==> src/rtl/mul_div_pkg.sv <==
// Definitions shared by the multiply and divide units: handshake FSM states
// and the signed-overflow detector used when an operation is accepted.
package mul_div_pkg;

    typedef enum logic [1:0] {
        IDLE = 2'd0,
        CALC = 2'd1,
        FIX  = 2'd2,
        DONE = 2'd3
    } mul_div_state_e;

    // Most-negative dividend over -1 cannot be represented as a signed quotient.
    function automatic logic is_signed_overflow(input logic div_signed,
                                                input logic dvd_is_min,
                                                input logic dvs_is_ones);
        return div_signed & dvd_is_min & dvs_is_ones;
    endfunction

endpackage

==> src/rtl/divider_if.sv <==
// Request/response bundle between the execute stage and the divider.
interface divider_if #(
    parameter int XLEN = 32
);
    logic            inready;
    logic            invalid;
    logic            flush;
    logic            div_signed;
    logic [XLEN-1:0] dividend;
    logic [XLEN-1:0] divisor;
    logic            outvalid;
    logic [XLEN-1:0] quotient;
    logic [XLEN-1:0] remainder;

    modport master (
        input  inready, outvalid, quotient, remainder,
        output invalid, flush, div_signed, dividend, divisor
    );

    modport slave (
        output inready, outvalid, quotient, remainder,
        input  invalid, flush, div_signed, dividend, divisor
    );
endinterface

==> src/rtl/div_step.sv <==
// One radix-2 restoring division step: shift {rem,quo} left, trial-subtract
// the divisor magnitude in XLEN+1 bits, keep the difference when non-negative.
module div_step #(
    parameter int XLEN = 32
) (
    input  logic [XLEN-1:0] rem_in,
    input  logic [XLEN-1:0] quo_in,
    input  logic [XLEN-1:0] dvs,
    output logic [XLEN-1:0] rem_out,
    output logic [XLEN-1:0] quo_out
);
    logic        [XLEN:0] shifted;
    logic signed [XLEN:0] trial;

    always_comb begin
        shifted = {rem_in, quo_in[XLEN-1]};
        // The true difference lies in [-dvs, dvs), so the XLEN+1-bit sign is exact.
        trial   = $signed(shifted - {1'b0, dvs});
        if (!trial[XLEN]) begin
            rem_out = trial[XLEN-1:0];
            quo_out = {quo_in[XLEN-2:0], 1'b1};
        end else begin
            rem_out = shifted[XLEN-1:0];
            quo_out = {quo_in[XLEN-2:0], 1'b0};
        end
    end
endmodule

==> src/rtl/divider.sv <==
// Iterative restoring integer divider with RISC-V M semantics for divide by
// zero and signed overflow; fixed latency from accept to result.
module divider
    import mul_div_pkg::*;
#(
    parameter int XLEN = 32
) (
    input  logic      clk,
    input  logic      rst,
    divider_if.slave  bus
);
    localparam int CNT_W = $clog2(XLEN) + 1;

    mul_div_state_e   state, state_nxt;
    logic [CNT_W-1:0] cnt;
    logic [XLEN-1:0]  rem, quo, dvs_mag, dvd_raw;
    logic [XLEN-1:0]  rem_step, quo_step;
    logic [XLEN-1:0]  quotient_q, remainder_q;
    logic             neg_q, neg_r, div_zero, sovf;
    logic             accept, last_step, dvd_neg, dvs_neg;

    function automatic logic [XLEN-1:0] cond_neg(input logic neg, input logic [XLEN-1:0] v);
        return neg ? -v : v;
    endfunction

    assign accept    = (state == IDLE) && bus.invalid && !bus.flush;
    assign last_step = (cnt == CNT_W'(XLEN - 1));
    assign dvd_neg   = bus.div_signed & bus.dividend[XLEN-1];
    assign dvs_neg   = bus.div_signed & bus.divisor[XLEN-1];

    always_comb begin
        state_nxt = state;
        case (state)
            IDLE:    if (accept) state_nxt = CALC;
            CALC:    if (last_step) state_nxt = FIX;
            FIX:     state_nxt = DONE;
            DONE:    state_nxt = IDLE;
            default: state_nxt = IDLE;
        endcase
        if (bus.flush) state_nxt = IDLE;
    end

    always_ff @(posedge clk) begin
        if (!rst) begin
            state <= IDLE;
            cnt   <= '0;
        end else begin
            state <= state_nxt;
            if (accept)
                cnt <= '0;
            else if (state == CALC)
                cnt <= cnt + 1'b1;
        end
    end

    // Accept: capture magnitudes, sign fixups and special-case flags
    always_ff @(posedge clk) begin
        if (accept) begin
            dvd_raw  <= bus.dividend;
            rem      <= '0;
            quo      <= cond_neg(dvd_neg, bus.dividend);
            dvs_mag  <= cond_neg(dvs_neg, bus.divisor);
            neg_q    <= dvd_neg ^ dvs_neg;
            neg_r    <= dvd_neg;
            div_zero <= (bus.divisor == '0);
            sovf     <= is_signed_overflow(bus.div_signed,
                                           bus.dividend == {1'b1, {(XLEN-1){1'b0}}},
                                           &bus.divisor);
        end else if (state == CALC) begin
            rem <= rem_step;
            quo <= quo_step;
        end
    end

    div_step #(.XLEN(XLEN)) u_step (
        .rem_in  (rem),
        .quo_in  (quo),
        .dvs     (dvs_mag),
        .rem_out (rem_step),
        .quo_out (quo_step)
    );

    // FIX: sign correction and special cases into the held result registers
    always_ff @(posedge clk) begin
        if (!rst) begin
            quotient_q  <= '0;
            remainder_q <= '0;
        end else if (state == FIX && !bus.flush) begin
            if (div_zero) begin
                quotient_q  <= '1;
                remainder_q <= dvd_raw;
            end else if (sovf) begin
                quotient_q  <= dvd_raw;
                remainder_q <= '0;
            end else begin
                quotient_q  <= cond_neg(neg_q, quo);
                remainder_q <= cond_neg(neg_r, rem);
            end
        end
    end

    assign bus.inready   = (state == IDLE);
    assign bus.outvalid  = (state == DONE);
    assign bus.quotient  = quotient_q;
    assign bus.remainder = remainder_q;
endmodule

==> src/flat_wrapper.sv <==
// flat-port wrapper written by rule: the top's interface ports become plain ports
module divider_flat import mul_div_pkg::*;
#(
    parameter int XLEN = 32
)
  (clk, rst, bus_inready, bus_outvalid, bus_quotient, bus_remainder, bus_invalid, bus_flush, bus_div_signed, bus_dividend, bus_divisor);
  divider_if #(.XLEN(XLEN)) bus_i ();
  input  logic clk;
  input  logic rst;
  output wire logic [$bits(bus_i.inready)-1:0] bus_inready;
  output wire logic [$bits(bus_i.outvalid)-1:0] bus_outvalid;
  output wire logic [$bits(bus_i.quotient)-1:0] bus_quotient;
  output wire logic [$bits(bus_i.remainder)-1:0] bus_remainder;
  input wire logic [$bits(bus_i.invalid)-1:0] bus_invalid;
  input wire logic [$bits(bus_i.flush)-1:0] bus_flush;
  input wire logic [$bits(bus_i.div_signed)-1:0] bus_div_signed;
  input wire logic [$bits(bus_i.dividend)-1:0] bus_dividend;
  input wire logic [$bits(bus_i.divisor)-1:0] bus_divisor;
  assign bus_inready = bus_i.inready;
  assign bus_outvalid = bus_i.outvalid;
  assign bus_quotient = bus_i.quotient;
  assign bus_remainder = bus_i.remainder;
  assign bus_i.invalid = bus_invalid;
  assign bus_i.flush = bus_flush;
  assign bus_i.div_signed = bus_div_signed;
  assign bus_i.dividend = bus_dividend;
  assign bus_i.divisor = bus_divisor;
  divider #(.XLEN(XLEN)) u_core (.clk(clk), .rst(rst), .bus(bus_i));
endmodule
==> config.mk <==
export PLATFORM = asap7
export DESIGN_NAME = divider_flat
export DESIGN_NICKNAME = d
export VERILOG_FILES = /design/src/rtl/mul_div_pkg.sv /design/src/rtl/divider_if.sv /design/src/rtl/div_step.sv /design/src/rtl/divider.sv /design/src/flat_wrapper.sv
export SDC_FILE = /design/constraint.sdc
export NUM_CORES = 1
export LEC_CHECK = 0
export BUFFER_PORTS_ARGS = -buffer_cell BUFx4_ASAP7_75t_R
export CAP_MARGIN = 10
export CORE_MARGIN = 1
export CORE_UTILIZATION = 30
export CORNER = BC
export CTS_CLUSTER_SIZE = 10
export DETAILED_ROUTE_END_ITERATION = 16
export HOLD_SLACK_MARGIN = 10.0
export SLEW_MARGIN = 0
export SYNTH_ARGS = -nofsm -noshare
export SYNTH_HDL_FRONTEND = slang
export SYNTH_SLANG_ARGS = --single-unit
==> constraint.sdc <==
# times in ps, capacitances in fF
create_clock -name clk -period 430 [get_ports clk]
set_input_delay 43 -clock clk [delete_from_list [all_inputs] [get_ports clk]]
set_output_delay 43 -clock clk [all_outputs]
set_load 2 [all_outputs]
==> results.ini, run 1 <==
[sta]
drv_slew = 0
rsz0062_at_grt = false
setup-violations-final = 0
finalHoldViolations = 0
fmax_mhz = 2680
finalCritPeriodShare_pct = 86.6
final.min_clock_period_ps = 372
skew_ps = 8.19
worst_pin_slew_ps = 178
slew_headroom_pct = 44.5
setup_tns_ps = 0

[finish]
antennaDiodeCount = 0
multi_input_area_um2 = 127
areaGrowthSynthToFinish_pct = 13.9
fill_cells = 3110
register_area_um2 = 59.5
finalNetCount = 1863
stdcell_count = 2031
drive_above_1_share_pct = 43.5

[routing]
drc = 0
wirelength_um = 5180
drtIter0Drc = 471
drt_first_pass_iters = 5
ant_nets = 0
via_count = 15600
vias_per_cell = 7.68
wl_per_cell_um = 2.55

[synthesis]
netlist_instances = 1640
yosysTopAreaCellShare_pct = 29.4
synthFlopType = DFFHQNx1
synth_nets = 1710
syn_area_per_cell_um2 = 0.123
ys_top_cells_by_count = DFFHQNx1 (204), AO21x1 (189), INVx1 (181)
synth_most_common_cell = DFFHQNx1
synth_seq_cells = 204
syn-cell-area_um2 = 202
synth.area.top_cells = DFFHQNx1 (29%), XNOR2x2 (9.3%), AO21x1 (8.2%)
yosysWarnings = 1
seq_area_frac_synth_pct = 29.4
synth_top_area_cell = DFFHQNx1
synth_cell_types = 41
async_reset_ff_share_pct = 0

[run]
drv_cap = 0

[critical_path]
crit_path_start_kind = flop
cp.required_ps = 497
crit_fanout = 17
worstPathArrival_ps = 439
worstReg2RegStart = u_core.rem[0]
crit_type = reg2reg
critPathLaunch = u_core.rem[0]
critPathCaptureType = flop

[clocking]
cts_setup_buffers = 0
cts_resized = 0
cts_made_buffers = 24
holdBufCountCts = 84
cts_max_path_buffers = 3
clk_pin_slew_ps = 10
clock-sinks = 204
clkLatencyLatePin_ps = 73
cts_tree = done
cts_root_buffer = BUFx8
cts-htree-levels = 1

[global_route]
m2_usage_pct = 19.5
grt_use_m4_pct = 1.91
grt_pass1_wl_um = 7790
grtUsageTotal_pct = 7.69
grt_use_m3_pct = 14.6
overflow = 0
grt.busiest_layer = M2
grt_pass1_vias = 13900
grt_max_degree = 73

[place]
dpl.cell_count = 1921
io_buffer_count = 134
gp_congestion = 0.559
dpl.hpwl_um = 3880

[floorplan]
rows = 95
chipWidth_um = 28.0
core_um2 = 665
pin_count = 135
fp.dieH_um = 28.0
die_area_um2 = 781
initial_core_util_pct = 30.4

[pwr]
p_leak_nw = 162
irDropWorstVdd_v = 0.00474
power_density_nw_per_um2 = 10500

[worst_hold_path]
min_path_type = in2reg
hold_start = bus_dividend[5]

[outcome]
status = finished, final reports clean

## report_power, final
part	internal [mW]	switching, mW
Combinational	0.390	0.279
Sequential	0.838	0.109
Clock	0.485	0.308
## sequential cells by signal, summed over array words and instances, names as in the netlist, 2 cells and up
name,flops
u_core.bus.quotient,32
u_core.bus.remainder,32
u_core.cnt,6
u_core.dvd_raw,32
u_core.dvs_mag,32
u_core.quo,32
u_core.rem,32
u_core.state,2
## cell families after synthesis
kind of cell / Yosys count / synth area share, %
compound gates: 540 / 28.6
simple gates: 423 / 19.6
buf+inv: 288 / 7.84
flops: 204 / 29.4
xor+xnor: 165 / 13.1
fa+ha+maj: 20 / 1.33
## final cells by class
cell class | count | share of cell area, %
clock buffer | 24 | 3.15
clock inverter | 2 | 0.209
inverter | 181 | 3.44
multi-input combinational | 1148 | 55.1
sequential | 204 | 25.8
tap | 238 | 3.02
timing repair buffer | 234 | 9.26
## per-layer routing
metal	vias to the layer above	share of wire (%)	routed length (um)
M7	-	0	0
M6	0	0	0
M2	8604	43	2220
M1	6012	-	-
M5	0	2.5	127
M4	122	8.9	459
M3	870	46	2370
## worst max-delay path: stages (launching register included)
cell and delay (ps):
DFFHQNx1 63, FAx1 34, MAJx2 28, OA211x2 22, OR2x2 21, AO21x1 25, AOI211x1 14, XNOR2x2 41
INVx1 51, AO32x1 38, OR3x1 21
## stage by stage
stage	power [mW]	hold WS, ps	worst slack (ps)	cell area (um^2)	utilization (%)
2_1_floorplan	1.51	35.1	52.5	202	-
3_3_place_gp	1.61	36.3	27.7	216	32.5
3_5_place_dp	1.61	37.3	24.6	216	32.5
4_1_cts	2.41	10.6	60.6	230	34.6
5_1_grt	2.48	12.4	48.5	230	34.6
6_report	2.41	15.9	57.6	230	34.6
## worst paths after layout
kind | end | slack [ps] | cells past startpoint
setup reg to reg | u_core.rem[23] | 58 | 10
hold / removal | u_core.dvd_raw[5] | 16 | 4
hold reg to reg | u_core.dvs_mag[1] | 37 | 1
setup / recovery | u_core.rem[23] | 58 | 10
## cells in the final DEF, fill, tap and decap left out, types with 50 or more instances in the layout
| master | netlist | final |
|---|---|---|
| OA211x2 | 70 | 70 |
| OA21x2 | 136 | 136 |
| INVx1 | 181 | 181 |
| AND2x2 | 91 | 91 |
| BUFx4 | 0 | 134 |
| NAND2x1 | 72 | 72 |
| DFFHQNx1 | 204 | 204 |
| NOR2x1 | 50 | 50 |
| AO21x1 | 189 | 189 |
| XNOR2x2 | 117 | 117 |
| AND3x1 | 67 | 67 |
| BUFx2 | 105 | 84 |
Power figures use the tool's default switching activity.
==> run 2: changes to the inputs <==
--- a/config.mk
+++ b/config.mk
@@ -8,11 +8,12 @@
 export BUFFER_PORTS_ARGS = -buffer_cell BUFx4_ASAP7_75t_R
 export CAP_MARGIN = 10
 export CORE_MARGIN = 1
-export CORE_UTILIZATION = 30
+export CORE_UTILIZATION = 50
 export CORNER = BC
 export CTS_CLUSTER_SIZE = 10
 export DETAILED_ROUTE_END_ITERATION = 16
 export HOLD_SLACK_MARGIN = 10.0
+export PLACE_DENSITY = 0.71
 export SLEW_MARGIN = 0
 export SYNTH_ARGS = -nofsm -noshare
 export SYNTH_HDL_FRONTEND = slang
==> constraint.sdc (replaced) <==
# times in ps, capacitances in fF
create_clock -name clk -period 365 [get_ports clk]
set_input_delay 36.5 -clock clk [delete_from_list [all_inputs] [get_ports clk]]
set_output_delay 36.5 -clock clk [all_outputs]
set_load 2 [all_outputs]
==> results.ini, run 2 (synthesis results as in run 1) <==
[place]
dpl.hpwl_um = 3440
gp_congestion = 0.605
io_buffer_count = 134

[routing]
ant_nets = 0
drc = 0
wirelength_um = 4710
wl_per_cell_um = 2.32
dr_wl_m3_um = 2310
drtIter0Drc = 328
drt_first_pass_iters = 6
wl_m2_um = 1810
via_count = 15700
top_layer = M5
vias_per_cell = 7.73
wl_m4_um = 490

[clocking]
cts_resized = 0
cts_made_buffers = 25
cts_setup_buffers = 0
cts_tree = done
holdBufCountCts = 128
clk_pin_slew_ps = 12
clkLatencyLatePin_ps = 73
cts_root_buffer = BUFx4
cts-htree-levels = 1
clock-sinks = 204
cts_max_path_buffers = 3

[floorplan]
fp.dieH_um = 22.1
core_um2 = 400
initial_core_util_pct = 50.5
pin_count = 135
die_area_um2 = 488
chipWidth_um = 22.1
rows = 74

[global_route]
grt_pass1_vias = 14100
grt_max_degree = 73
grtUsageTotal_pct = 11.4
overflow = 0
grt_pass1_wl_um = 7240

[sta]
worst_pin_slew_ps = 175
final.min_clock_period_ps = 332
drv_slew = 0
hold_slack_ps = 14.6
slew_headroom_pct = 45.4
setup_tns_ps = 0
fmax_mhz = 3010
setup-violations-final = 0
skew_ps = 5.09
finalHoldViolations = 0
rsz0062_at_grt = false
finalCritPeriodShare_pct = 91.0

[finish]
final_cell_mix = DFFHQNx1 (204), AO21x1 (189), INVx1 (181), BUFx2 (148), BUFx4 (137)
drive_above_1_share_pct = 46.2
register_area_um2 = 59.5
multi_input_area_um2 = 127
finalNetCount = 1943
areaGrowthSynthToFinish_pct = 14.3
fill_cells = 2087
antennaDiodeCount = 0
layout_commonest_cell = DFFHQNx1

[pwr]
power_density_nw_per_um2 = 11100
irDropWorstVdd_v = 0.00320
p_leak_nw = 164
power.total_mw = 2.55

[critical_path]
crit_path_start_kind = flop
critPathCaptureType = flop
slowest_stage = DFFHQNx1
cp_common_cell = AO21x1
path_buf_inv = 2
critPathTopFamily = compound AO/OA/AOI/OAI gates
crit_fanout = 14
cp_cell_sequence = INVx1, AND2x2, FAx1, MAJx2, OA211x2, OR2x2, AO21x1, AOI211x1, XNOR2x2, BUFx3, NOR2x1, AO21x1, AO32x1
crit_type = reg2reg
worstPathArrival_ps = 393
cp.required_ps = 426
cpPeakStageDelay_ps = 43

[worst_hold_path]
min_path_type = in2reg

[run]
drv_cap = 0

[outcome]
status = finished, final reports clean

-- run 2: changes by cell type in the layout (fill, tap and decap cells not counted), sizes merged --
| cell | previous run | this run |
|---|---|---|
| BUF | 258 | 350 |
| CKINVDC | 1 | 0 |
| INV | 182 | 181 |
-- run 2: final cells by class --
cell class                      instances  share of cell area (%)
Inverter                              181                    3.43
Sequential cell                       204                    25.7
Timing Repair Buffer                  313                    11.8
Multi-Input combinational cell       1148                    54.9
Tap cell                              148                    1.87
Clock buffer                           37                    2.25
-- run 2: routing by layer --
layer / GRT usage, % / up-vias
M1: - / 6182
M2: 26.9 / 8450
M3: 23.9 / 959
M4: 2.41 / 110
M5: 1.86 / 0
M6: 0 / 0
M7: 0 / -
-- run 2: path summary, 6_finish.rpt --
check / depth (start not counted) / start / end / slack, ps
min: 4 / bus_divisor[10] / u_core.dvs_mag[10] / 15
min reg2reg: 1 / u_core.dvs_mag[1] / u_core.dvs_mag[1] / 37
max reg2reg: 13 / u_core.dvs_mag[0] / u_core.rem[1] / 33
max: 13 / u_core.dvs_mag[0] / u_core.rem[1] / 33
-- run 2: worst register-to-register path: stages (launching register included) --
cell and delay [ps]:
DFFHQNx1 43, INVx1 14, AND2x2 19, FAx1 19
MAJx2 27, OA211x2 22, OR2x2 21, AO21x1 26
AOI211x1 16, XNOR2x2 39, BUFx3 31, NOR2x1 15
AO21x1 12, AO32x1 18
-- run 2: power breakdown --
group / internal, mW / leakage [nW] / switching [mW] / total, mW
clock network: 0.346 / 4.27 / 0.298 / 0.644
logic: 0.474 / 127 / 0.332 / 0.806
registers: 0.983 / 32.3 / 0.121 / 1.10
total: 1.80 / 164 / 0.751 / 2.55
-- run 2: through the flow --
| step | cells | instance area, um^2 | setup WS (ps) | utilization, % |
|---|---|---|---|---|
| 2_1_floorplan | 1640 | 202 | 1.19 | - |
| 3_3_place_gp | 1854 | 216 | 9.18 | 53.9 |
| 3_5_place_dp | 1854 | 216 | 8.95 | 53.9 |
| 4_1_cts | 2019 | 230 | 35.9 | 57.5 |
| 5_1_grt | 2031 | 231 | 24.2 | 57.7 |
| 6_report | 2031 | 231 | 33.0 | 57.7 |
